### config.mk
export PLATFORM = ihp-sg13g2
export DESIGN_NAME = reg_r_flat
export DESIGN_NICKNAME = d
export VERILOG_FILES = /design/src/rtl/reg_r_pkg.sv /design/src/rtl/reg_r_if.sv /design/src/rtl/reg_r_mux3.sv /design/src/rtl/reg_r.sv /design/src/flat_wrapper.sv
export SDC_FILE = /design/constraint.sdc
export NUM_CORES = 1
export LEC_CHECK = 0
export ABC_AREA = 1
export BUFFER_PORTS_ARGS = -buffer_cell sg13g2_buf_2
export CAP_MARGIN = 20
export CORE_AREA = 20 20 83 86
export DETAILED_ROUTE_END_ITERATION = 8
export DIE_AREA = 0 0 103 106
export PLACE_DENSITY = 0.63
export SKIP_LAST_GASP = 1
export SLEW_MARGIN = 30
export SYNTH_ARGS = -nofsm -noshare
export SYNTH_HDL_FRONTEND = slang
export SYNTH_HIERARCHICAL = 1
export SYNTH_SLANG_ARGS = --single-unit
### constraint.sdc
create_clock -name clk -period 0.8 [get_ports clk]
set_clock_uncertainty 0.15 [all_clocks]
set_input_delay 0.16 -clock clk [delete_from_list [all_inputs] [get_ports clk]]
set_output_delay 0.16 -clock clk [all_outputs]
set_load 0.03 [all_outputs]
### src/rtl/reg_r_pkg.sv
// Shared CPU datapath package: data width and R source-select encodings.
// The muxR encodings must stay in step with the control unit decoder.
package reg_r_pkg;

    localparam int R_WIDTH = 8;

    typedef enum logic [1:0] {
        R_SRC_INBOX = 2'b00,
        R_SRC_MEM   = 2'b01,
        R_SRC_ALU   = 2'b10,
        R_SRC_NONE  = 2'b11
    } r_src_e;

    // True for select codes that name a real source.
    function automatic logic r_src_valid(input logic [1:0] sel);
        return (sel != R_SRC_NONE);
    endfunction

endpackage

### src/rtl/reg_r_if.sv
// Bus between the control/datapath side and the R register.
// master drives sources and control and observes R; slave is the register.
interface reg_r_if #(
    parameter int WIDTH = reg_r_pkg::R_WIDTH
);
    logic [WIDTH-1:0] iInbox;
    logic [WIDTH-1:0] iAlu;
    logic [WIDTH-1:0] iMem;
    logic [1:0]       muxR;
    logic             wR;
    logic [WIDTH-1:0] R;
    logic             zero;
    logic             neg;

    modport master (
        output iInbox, iAlu, iMem, muxR, wR,
        input  R, zero, neg
    );

    modport slave (
        input  iInbox, iAlu, iMem, muxR, wR,
        output R, zero, neg
    );
endinterface

### src/rtl/reg_r_mux3.sv
// Generic 3:1 mux reusable by other datapath registers.
// Code 3 selects nothing: output is forced to zero and o_vld drops so the
// consumer can suppress its write instead of loading a bogus value.
module mux3 #(
    parameter int WIDTH = 8
) (
    input  logic [1:0]       i_sel,
    input  logic [WIDTH-1:0] i_d0,
    input  logic [WIDTH-1:0] i_d1,
    input  logic [WIDTH-1:0] i_d2,
    output logic [WIDTH-1:0] o_y,
    output logic             o_vld
);

    // Pick the addressed input; reserved code yields zero, never X.
    always_comb begin
        o_y   = '0;
        o_vld = 1'b1;
        case (i_sel)
            2'd0:    o_y = i_d0;
            2'd1:    o_y = i_d1;
            2'd2:    o_y = i_d2;
            default: o_vld = 1'b0;
        endcase
    end

endmodule

### src/rtl/reg_r.sv
// R (hand) register of the HRM CPU datapath. Loads inbox/mem/ALU data on a
// write-enabled rising edge and exposes zero/negative flags for jumps.
module reg_r
    import reg_r_pkg::*;
#(
    parameter int WIDTH = R_WIDTH
) (
    input  logic    clk,
    input  logic    rst,
    reg_r_if.slave  bus
);

    logic [WIDTH-1:0] w_sel;
    logic             w_sel_vld;
    logic             w_load;
    logic [WIDTH-1:0] r_val;

    // Input ordering follows the muxR encoding: d0=INBOX, d1=MEM, d2=ALU.
    mux3 #(.WIDTH(WIDTH)) u_src_mux (
        .i_sel (bus.muxR),
        .i_d0  (bus.iInbox),
        .i_d1  (bus.iMem),
        .i_d2  (bus.iAlu),
        .o_y   (w_sel),
        .o_vld (w_sel_vld)
    );

    // A write aimed at the reserved select is dropped, so R simply holds.
    assign w_load = bus.wR & w_sel_vld & r_src_valid(bus.muxR);

    // Register update; reset clears immediately and masks clock edges.
    always_ff @(posedge clk or posedge rst) begin
        if (rst)
            r_val <= '0;
        else if (w_load)
            r_val <= w_sel;
    end

    assign bus.R    = r_val;
    assign bus.zero = (r_val == '0);
    assign bus.neg  = r_val[WIDTH-1];

endmodule

### src/flat_wrapper.sv
// flat-port wrapper written by rule: the top's interface ports become plain ports
module reg_r_flat import reg_r_pkg::*;
#(
    parameter int WIDTH = R_WIDTH
)
  (clk, rst, bus_iInbox, bus_iAlu, bus_iMem, bus_muxR, bus_wR, bus_R, bus_zero, bus_neg);
  reg_r_if #(.WIDTH(WIDTH)) bus_i ();
  input  logic clk;
  input  logic rst;
  input wire logic [$bits(bus_i.iInbox)-1:0] bus_iInbox;
  input wire logic [$bits(bus_i.iAlu)-1:0] bus_iAlu;
  input wire logic [$bits(bus_i.iMem)-1:0] bus_iMem;
  input wire logic [$bits(bus_i.muxR)-1:0] bus_muxR;
  input wire logic [$bits(bus_i.wR)-1:0] bus_wR;
  output wire logic [$bits(bus_i.R)-1:0] bus_R;
  output wire logic [$bits(bus_i.zero)-1:0] bus_zero;
  output wire logic [$bits(bus_i.neg)-1:0] bus_neg;
  assign bus_i.iInbox = bus_iInbox;
  assign bus_i.iAlu = bus_iAlu;
  assign bus_i.iMem = bus_iMem;
  assign bus_i.muxR = bus_muxR;
  assign bus_i.wR = bus_wR;
  assign bus_R = bus_i.R;
  assign bus_zero = bus_i.zero;
  assign bus_neg = bus_i.neg;
  reg_r #(.WIDTH(WIDTH)) u_core (.clk(clk), .rst(rst), .bus(bus_i));
endmodule
==> impl_results.md, run 1 <==
* Synth Register Bits at 8
* Crit Path Max Fanout at 2
* Mux contribution to synthesized area at 0%
* Post-Syn Nets at between 100 and 150
* Number of remaining DRC errors at 0
* Sequential fraction of the synthesis area at about 38%
* Worst min-delay path class: in -> reg
* P&R area growth vs syn at 74.4%
* Clk slew on worst S/H paths at 0.05 ns
* GP Congestion at 0.564
* Remaining Overflow, GRT at 0
* CP endpoint kind: output pin
* CTS H-tree depth at 1
* Status: complete, but fails checks
* Vias in the first global route at between 700 and 800
* Final number of setup-violating endpoints at 10
* Clk root buf: buf_2
* Setup WS post-layout at -0.127 ns
* Setup TNS at -0.619 ns
* RSZ-0062 raised after global routing: yes
* Max FFs per register at 8
* DPL Wire Length at 2510 um
* Tot GR Track Use at 3.94%
* WHS at 0.126 ns
* R2R depth at 4
* # hold bufs at CTS at 0
* Post-layout instance area at 1820 um2
* Pin slew with the least headroom to its limit at 0.228 ns
* Crit path DAT at approximately 0.62 ns
* Ant diodes at 0
* Mean Syn Cell Area at approximately 12 um2
* Crit path time final at 0.927 ns
* Drt initial violations at 52
* Crit path kind: reg -> out
* Reg-to-reg endpoint: u_core/bus.R[0]
* Skew-Pair Late Insertion Delay at 0.15 ns
* CTS Buf Count at 3
* Largest net degree at the start of global routing at 9
* Worst-case clock buffer depth at 2
* Compound-cell area share of the yosys netlist at 0%
* Post-Synthesis Cells at 84
* Worst Hold End: u_core/bus.R[6]
* DR vias/cell at 5.04
* Standard-cell row count at 16
* Netlist cell types at 11
* Worst path required time at around 0.5 ns
* Min-delay src: bus_iMem[6]
* Antenna Nets Post-Route at 0
* Clk sink count at 8
* Fill cell count at 240
* First-pass GRT wire length at 4570 um
* Number of detailed-route iterations in the first pass at 4
* Port Buffers at 38
* Synth top area share at 37.6%
* Simple-gate area share of the yosys netlist at around 55%
* Metal4 wire len at 8 um
* Die W at approximately 100 um
* Worst vdd ir at 4340 uV
* Initial Utilization at 27.6%
* Reg2Reg Setup Slack at 0.08 ns
* Placed inst area at 1470 um2
* Post-layout net count at 171
* Share of layout cells above drive strength 1 at 56.4%
* Tapcells at 0
* CTS tree: built
* Total wire length at 3110 um
* Xor/xnor cell area share of the yosys netlist at 0%
* Chip Height at 106 um
* Number of I/O pins at 39
* Slew margin rel. at 90.9%
* Largest family of logic cells by synthesized area: simple AND/OR/NAND/NOR gates
* Pwr Density at around 750 nW/um2
* Max-fanout violation count at 0
* DR vias at approximately 710
* Reg2reg start: u_core/bus.R[0]
* Final Power at 1.36 mW
* Failing checks: negative setup slack
* Final period utilization at 116%
* Die area at approximately 11000 um2
* Area contributors post-synth: dfrbpq_1 (38%), nand2_1 (24%), nand3_1 (21%)
* Final slew viol count at 0
* P_leak at about 140 nW
* Synth area leader: dfrbpq_1
* Metal3 wire len at around 1300 um
* Ys Warns at 5
* Fin. Hold Viols at 0
* Fmax at 1080 MHz
* Drt wl/cell at around 22 um
* Min-Delay Path Depth at 5
* Max Cap Viol at 0
* CP startpoint kind: flop
* Wl on Metal2 at 1780 um
* Initial antenna violation count at 0
* Syn Std Cell Area at 1040 um2
* Core Region at 3770 um2
placed cells by master (no fill, tap or decap):
cell       n
buf_2     34
nand2_1   28
nand3_1   24
buf_8     17
nand2_2   10
dfrbpq_2   8
nor2_2     7
buf_1      6
inv_4      2
inv_1      2
buf_4      1
nor2_1     1
kinds of logic after synthesis:
group                  count (synthesis)
DFF                                    8
buffers and inverters                  6
and+or+nand+nor                       70
per-stage QoR:
step	utilization, %	cells	worst slack [ns]
after detailed placement	38.8	130	-0.151
after CTS	43.3	137	-0.131
after floorplan	-	84	0.00162
final	48.2	140	-0.127
after global placement	38.8	130	-0.137
after global routing	48.2	140	-0.161
critical path, stage by stage, from the launching register on:
cell	delay, ns
dfrbpq_2	0.19
nor2_2	0.06
nand2_2	0.05
nor2_2	0.07
buf_8	0.09
how the worst max path moves through the flow:
stage | startpoint | end | slack, ns | cells past startpoint
6_report | u_core/bus.R[0] | bus_zero | -0.13 | 4
3_5_place_dp | bus_muxR[1] | u_core/bus.R[1] | -0.15 | 6
3_3_place_gp | bus_muxR[1] | u_core/bus.R[2] | -0.14 | 6
5_1_grt | u_core/bus.R[0] | bus_zero | -0.16 | 4
4_1_cts | u_core/bus.R[2] | bus_zero | -0.13 | 4
2_1_floorplan | bus_muxR[1] | u_core/bus.R[0] | 0.002 | 6
timing repair:
action | in CTS | in global routing
setup buffers | 4 | 3
setup endpoints to repair | 6 | 17
gates resized for setup | 20 | 26
pin swaps | 3 | 11
cell type report:
cell class	instances	area, um2	share of cell area [%]
clock buffers	3	27.2	1.50
flip-flops and latches	8	406	22.3
multi-input cells	70	613	33.7
repair buffers	55	740	40.7
inverters	4	32.7	1.79
Yosys cell counts:
cell      number
nand2_1       35
nand3_1       24
dfrbpq_1       8
nor2_1         6
nand2_2        3
inv_1          2
nor2_2         2
buf_1          1
buf_16         1
inv_2          1
inv_4          1
power breakdown:
part | internal, mW | total (mW) | switching [mW]
registers | 0.630 | 0.652 | 0.0221
clock network | 0.0740 | 0.159 | 0.0845
logic | 0.315 | 0.549 | 0.234
per-layer routing:
layer   vias to the layer above  global-route usage (%)  share of wire, %
Metal3                        6                    5.66                42
Metal1                      394                       -                 -
Metal2                      305                    10.9                57
Metal4                        0                       0              0.26
Metal5                        -                       0                 0
Note: power is estimated with default switching activity, not from simulation.
==> run 2, diff against run 1 <==
--- a/config.mk
+++ b/config.mk
@@ -12,6 +12,7 @@
 export DETAILED_ROUTE_END_ITERATION = 8
 export DIE_AREA = 0 0 103 106
 export PLACE_DENSITY = 0.63
+export SETUP_SLACK_MARGIN = 0.1
 export SKIP_LAST_GASP = 1
 export SLEW_MARGIN = 30
 export SYNTH_ARGS = -nofsm -noshare
==> run 2 against run 1 <==
  * The run still ends with negative setup slack unresolved
  * Setup slack worse by 0.036 ns
  * Via count increased by 4.3%
  * Cell count rose by 5.7%
  * Fmax down 3.7%
  * Sequential cell count unchanged
  * First-iteration DRC count rose by 21%
  * Global-route usage rose by 0.30 points
  * Non-clock buffer count rose by 8
  * Sequential share of layout area fell by 2.2 points
  * Die area stayed put
  * Power grew 6.5%
  * Critical path type unchanged
==> impl_results.md, run 2 (synthesis gave the netlist of run 1 again) <==
* Clk root buf: buf_2 (unchanged)
* Placed inst area at 1470 um2 (unchanged)
* CTS H-tree depth at 1 (unchanged)
* Commonest non-fill, non-tap cell in the layout: buf_2 (unchanged)
* DPL Wire Length at 2510 um (unchanged)
* Pre-CTS setup slack at -0.151 ns (unchanged)
* Worst vdd ir at 3870 uV (was 4340 uV)
* Initial antenna violation count at 0 (unchanged)
* Fin. Hold Viols at 0 (unchanged)
* Slew margin rel. at 91.1% (was 90.9%)
* Remaining Overflow, GRT at 0 (unchanged)
* Chip Height at 106 um (unchanged)
* Max Cap Viol at 0 (unchanged)
* Post-layout net count at 179 (was 171)
* Worst-case clock buffer depth at 2 (unchanged)
* GP Congestion at 0.564 (unchanged)
* Ant diodes at 0 (unchanged)
* Die W at 103 um (unchanged)
* Tot GR Track Use at 4.24% (was 3.94%)
* Antenna Nets Post-Route at 0 (unchanged)
* Status: complete, but fails checks (unchanged)
* Fill cell count at 222 (was 240)
* Final number of setup-violating endpoints at 10 (unchanged)
* Setup WS post-layout at -0.163 ns (was -0.127 ns)
* Worst min-delay path class: in -> reg (unchanged)
* Final slew viol count at 0 (unchanged)
* Max-fanout violation count at 0 (unchanged)
* Crit path time final at 0.963 ns (was 0.927 ns)
* Total wire length at 3460 um (was 3110 um)
* Pin slew with the least headroom to its limit at 0.223 ns (was 0.228 ns)
* P_leak at 131 nW (was 138 nW)
* Setup TNS at -0.568 ns (was -0.619 ns)
* Number of detailed-route iterations in the first pass at 4 (unchanged)
* Drt wl/cell at 23.4 um (was 22.2 um)
* Initial Utilization at 27.6% (unchanged)
* Min-Delay Path Depth at 5 (unchanged)
* Crit path kind: reg -> out (unchanged)
* Final core utilization at 53.4% (was 48.2%)
* Skew-Pair Late Insertion Delay at 0.16 ns (was 0.15 ns)
* RSZ-0062 raised after global routing: yes (unchanged)
* Number of remaining DRC errors at 0 (unchanged)
* Core Region at 3770 um2 (unchanged)
* Fmax at 1040 MHz (was 1080 MHz)
* Vias in the first global route at 739 (was 721)
* CP startpoint kind: flop (unchanged)
* Failing checks: negative setup slack (unchanged)
* CTS Buf Count at 3 (unchanged)
* First-pass GRT wire length at 4870 um (was 4570 um)
* Clk sink count at 8 (unchanged)
* Die area at 10900 um2 (unchanged)
* Crit path DAT at 0.65 ns (was 0.62 ns)
* Pwr Density at 719 nW/um2 (was 747 nW/um2)
* R2R depth at 5 (was 4)
* Most frequent cells in the layout: buf_2 (37), nand2_1 (26), nand3_1 (24), buf_8 (15), nand2_2 (12) (was buf_2 (34), nand2_1 (28), nand3_1 (24), buf_8 (17), nand2_2 (10))
* Port Buffers at 38 (unchanged)
* Drt initial violations at 63 (was 52)
* Worst path required time at 0.49 ns (about the same)
* CP endpoint kind: output pin (unchanged)
* CTS tree: built (unchanged)
* Standard-cell row count at 16 (unchanged)
* Post-layout instance area at 2010 um2 (was 1820 um2)
* Final period utilization at 120% (was 116%)
* Largest net degree at the start of global routing at 9 (unchanged)
* Tapcells at 0 (unchanged)
* Clk slew on worst S/H paths at 0.05 ns (about the same)
* Number of I/O pins at 39 (unchanged)
* Crit Path Max Fanout at 2 (unchanged)
* DR vias/cell at 4.97 (was 5.04)
* Share of layout cells above drive strength 1 at 58.8% (was 56.4%)
* Max FFs per register at 8 (unchanged)
* P&R area growth vs syn at 93.0% (was 74.4%)
* DR vias at 735 (was 705)
-- run 2: cell count changes in the layout (fill, tap and decap cells not counted), moves of 2 or more --
cell     previous run  this run
buf_1               6         9
buf_16              0         4
buf_2              34        37
buf_8              17        15
nand2_1            28        26
nand2_2            10        12
-- run 2: timing repair --
item                                    CTS  global route
setup buffers                             5            10
pin swaps                                17             7
hold buffers                              0             0
endpoints found under the setup margin   18            18
gates resized for setup                  40            20
-- run 2: path summary, 6_finish.rpt --
path | end | from | slack, ns
setup / recovery | bus_zero | u_core/bus.R[7] | -0.16
hold / removal | u_core/bus.R[6] | bus_iInbox[6] | 0.13
setup reg to reg | u_core/bus.R[1] | u_core/bus.R[1] | 0.03
hold reg to reg | u_core/bus.R[6] | u_core/bus.R[6] | 0.23
max in group asynchronous | u_core/bus.R[5] | rst | 0.23
min in group asynchronous | u_core/bus.R[2] | rst | 0.24
-- run 2: layer usage --
metal	GRT usage [%]	routed length, um
Metal4	0	30
Metal2	12.2	2050
Metal5	0	0
Metal3	5.76	1380
-- run 2: layout make-up --
| cell class | instances | area, um2 | area share (%) |
|---|---|---|---|
| Timing Repair Buffer | 63 | 924 | 45.9 |
| Clock buffer | 3 | 27.2 | 1.35 |
| Inverter | 4 | 32.7 | 1.62 |
| Sequential cell | 8 | 406 | 20.2 |
| Multi-Input combinational cell | 70 | 624 | 31.0 |
-- run 2: critical path, cell delays in order (launching register included) --
cell	delay, ns
dfrbpq_2	0.20
nor2_2	0.07
nand2_2	0.07
nor2_2	0.07
buf_8	0.09
-- run 2: through the flow --
step           total power, mW  hold WS, ns  std cells
6_report                  1.45        0.130        148
5_1_grt                   1.51        0.143        148
4_1_cts                   1.34        0.131        138
3_5_place_dp             0.996        0.147        130
3_3_place_gp             0.991        0.142        130
2_1_floorplan            0.845        0.186         84
-- run 2: power breakdown --
part / switching [mW] / internal, mW / total [mW]
Sequential: 0.0270 / 0.630 / 0.657
Combinational: 0.252 / 0.379 / 0.631
Clock: 0.0857 / 0.0741 / 0.160
==> run 3, diff against run 2 <==
--- a/config.mk
+++ b/config.mk
@@ -8,10 +8,12 @@
 export ABC_AREA = 1
 export BUFFER_PORTS_ARGS = -buffer_cell sg13g2_buf_2
 export CAP_MARGIN = 20
+export CELL_PAD_IN_SITES_DETAIL_PLACEMENT = 1
+export CELL_PAD_IN_SITES_GLOBAL_PLACEMENT = 1
 export CORE_AREA = 20 20 83 86
 export DETAILED_ROUTE_END_ITERATION = 8
 export DIE_AREA = 0 0 103 106
-export PLACE_DENSITY = 0.63
+export PLACE_DENSITY = 0.82
 export SETUP_SLACK_MARGIN = 0.1
 export SKIP_LAST_GASP = 1
 export SLEW_MARGIN = 30
==> run 3 against run 2 <==
  * The flow still finishes with violations (negative setup slack)
  * Sequential power is 0.6% higher
  * Routed wire length rose by 8.6%
  * Combinational power grew 4.6%
  * Via count up 1.2%
  * Fmax grew 2.3%
  * Global-route usage is 0.32 points higher
  * Design area up 0.81%
  * Critical path depth unchanged
  * Non-clock buffer count fell by 2
  * Sequential share of layout area decreased by 0.16 points
  * Largest cell class unchanged
  * Largest power group unchanged
  * Highest routed layer unchanged
==> impl_results.md, run 3 (synthesis gave the netlist of run 1 again) <==
* Failing checks: negative setup slack (unchanged)
* Crit path DAT at 0.63 ns (was 0.65 ns)
* Fmax at 1060 MHz (was 1040 MHz)
* Setup WS post-layout at -0.141 ns (was -0.163 ns)
* # hold bufs at CTS at 0 (unchanged)
* Reg2reg start: u_core/bus.R[4] (was u_core/bus.R[1])
* GP Congestion at 0.549 (was 0.564)
* P_leak at 117 nW (was 131 nW)
* Remaining Overflow, GRT at 0 (unchanged)
* Die W at 103 um (unchanged)
* DR vias at 744 (was 735)
* Pin slew with the least headroom to its limit at 0.221 ns (was 0.223 ns)
* Total wire length at 3750 um (was 3460 um)
* Worst-case clock buffer depth at 2 (unchanged)
* R2R depth at 5 (unchanged)
* Standard-cell row count at 16 (unchanged)
* Pre-CTS setup slack at -0.170 ns (was -0.151 ns)
* P&R area growth vs syn at 94.6% (was 93.0%)
* Drt initial violations at 13 (was 63)
* Cell Count, Final, Fillers Out at 146 (was 148)
* Commonest non-fill, non-tap cell in the layout: buf_2 (unchanged)
* Worst Path Buf+Inv at 1 (unchanged)
* CTS H-tree depth at 1 (unchanged)
* Crit Path Max Fanout at 2 (unchanged)
* Initial antenna violation count at 0 (unchanged)
* Final slew viol count at 0 (unchanged)
* Clk sink count at 8 (unchanged)
* Pwr Density at 730 nW/um2 (was 719 nW/um2)
* DR vias/cell at 5.10 (was 4.97)
* Skew-Pair Late Insertion Delay at 0.15 ns (was 0.16 ns)
* Max Cap Viol at 0 (unchanged)
* Status: complete, but fails checks (unchanged)
* CTS Buf Count at 3 (unchanged)
* CP startpoint kind: flop (unchanged)
* Min-Delay Path Depth at 5 (unchanged)
* Worst vdd ir at 6810 uV (was 3870 uV)
* Metal2 usage at 12.5% (was 12.2%)
* Post-layout instance area at 2030 um2 (was 2010 um2)
* Critical Path Stages at 4 (unchanged)
* Clk root buf: buf_2 (unchanged)
* Inst Count DP at 132 (was 130)
* Most used cell, CP: nor2_2 (unchanged)
* Fill cell count at 266 (was 222)
* Slowest cell on crit path: dfrbpq_2 (unchanged)
* Placed inst area at 1480 um2 (was 1470 um2)
* Crit path kind: reg -> out (unchanged)
* Number of remaining DRC errors at 0 (unchanged)
* GR Layer Usage Metal3 at 6.65% (was 5.76%)
* Ant diodes at 0 (unchanged)
* Worst min-delay path class: in -> reg (unchanged)
* Clk slew on worst S/H paths at 0.05 ns (about the same)
* GRT busiest layer: Metal2 (unchanged)
* Worst Setup SP: u_core/bus.R[5] (was u_core/bus.R[7])
* Fin. Hold Viols at 0 (unchanged)
* Metal4 usage at 0% (unchanged)
* Share of layout cells above drive strength 1 at 59.6% (was 58.8%)
* Die area at 10900 um2 (unchanged)
* Final core utilization at 53.8% (was 53.4%)
* Port Buffers at 38 (unchanged)
* Core Region at 3770 um2 (unchanged)
* Slew margin rel. at 91.2% (was 91.1%)
* Drt wl/cell at 25.7 um (was 23.4 um)
* Most frequent cells in the layout: buf_2 (36), nand2_1 (26), nand3_1 (24), buf_8 (17), nand2_2 (12) (was buf_2 (37), nand2_1 (26), nand3_1 (24), buf_8 (15), nand2_2 (12))
* Max FFs per register at 8 (unchanged)
* Post-layout net count at 177 (was 179)
* Crit path time final at 0.941 ns (was 0.963 ns)
* Chip Height at 106 um (unchanged)
* Min-delay src: bus_iMem[7] (was bus_iInbox[6])
* RSZ-0062 raised after global routing: yes (unchanged)
* CTS tree: built (unchanged)
* Worst Hold End: u_core/bus.R[7] (was u_core/bus.R[6])
* Crit-path max cell delay at 0.20 ns (about the same)
* Top delay family on crit path: flip-flops (was simple AND/OR/NAND/NOR gates)
* Max-fanout violation count at 0 (unchanged)
* Largest net degree at the start of global routing at 9 (unchanged)
* Final number of setup-violating endpoints at 10 (unchanged)
* Antenna Nets Post-Route at 0 (unchanged)
* CP endpoint kind: output pin (unchanged)
* Final period utilization at 118% (was 120%)
* First-pass GRT wire length at 5210 um (was 4870 um)
* Number of I/O pins at 39 (unchanged)
* Number of detailed-route iterations in the first pass at 4 (unchanged)
* WHS at 0.130 ns (about the same)
* DPL Wire Length at 2710 um (was 2510 um)
* Tot GR Track Use at 4.56% (was 4.24%)
* Crit-path cells: nor2_2, nand2_2, nor2_2, buf_8 (unchanged)
* Final Power at 1.48 mW (was 1.45 mW)
* Setup TNS at -0.588 ns (was -0.568 ns)
* Initial Utilization at 27.6% (unchanged)
* Worst path required time at 0.49 ns (about the same)
* Vias in the first global route at 777 (was 739)
* Tapcells at 0 (unchanged)
* Reg-to-reg endpoint: u_core/bus.R[4] (was u_core/bus.R[1])
* Reg2Reg Setup Slack at 0.04 ns (was 0.03 ns)
[run 3: changes by cell type in the layout (fill, tap and decap cells not counted), sizes merged]
cell / delta
buf: -2
[run 3: cell type report]
type,instances,area (um2),area share [%]
Sequential cell,8,406,20.0
Inverter,4,39.9,1.97
Timing Repair Buffer,61,933,45.9
Clock buffer,3,27.2,1.34
Multi-Input combinational cell,70,624,30.7
[run 3: per-layer routing]
metal   wire [um]  share of wire, %  up-vias
Metal4         68               1.8        0
Metal5          0                 0        -
Metal3       1440                38       10
Metal1          -                 -      406
Metal2       2250                60      328
[run 3: worst reg2reg max path: cells and delay by family (launching register included)]
family | cells | stage delay (ns)
DFF | 1 | 0.20
and+or+nand+nor | 2 | 0.09
buffers and inverters | 3 | 0.21
[run 3: how the worst max path moves through the flow]
stage / to / slack, ns
6_report: bus_zero / -0.14
4_1_cts: bus_zero / -0.15
5_1_grt: bus_zero / -0.19
3_3_place_gp: u_core/bus.R[0] / -0.14
3_5_place_dp: u_core/bus.R[6] / -0.17
2_1_floorplan: u_core/bus.R[0] / 0.002
[run 3: what timing repair did]
action                                  CTS  global route
gates cloned                              0             0
resized for setup                        32            28
pin swaps                                13             8
setup buffers                             2             9
endpoints found under the setup margin   18            18
endpoints found under the hold margin     0             0
[run 3: power by group]
part / switching [mW] / internal, mW
clock network: 0.0875 / 0.0742
logic: 0.261 / 0.399
registers: 0.0311 / 0.630
total: 0.380 / 1.10
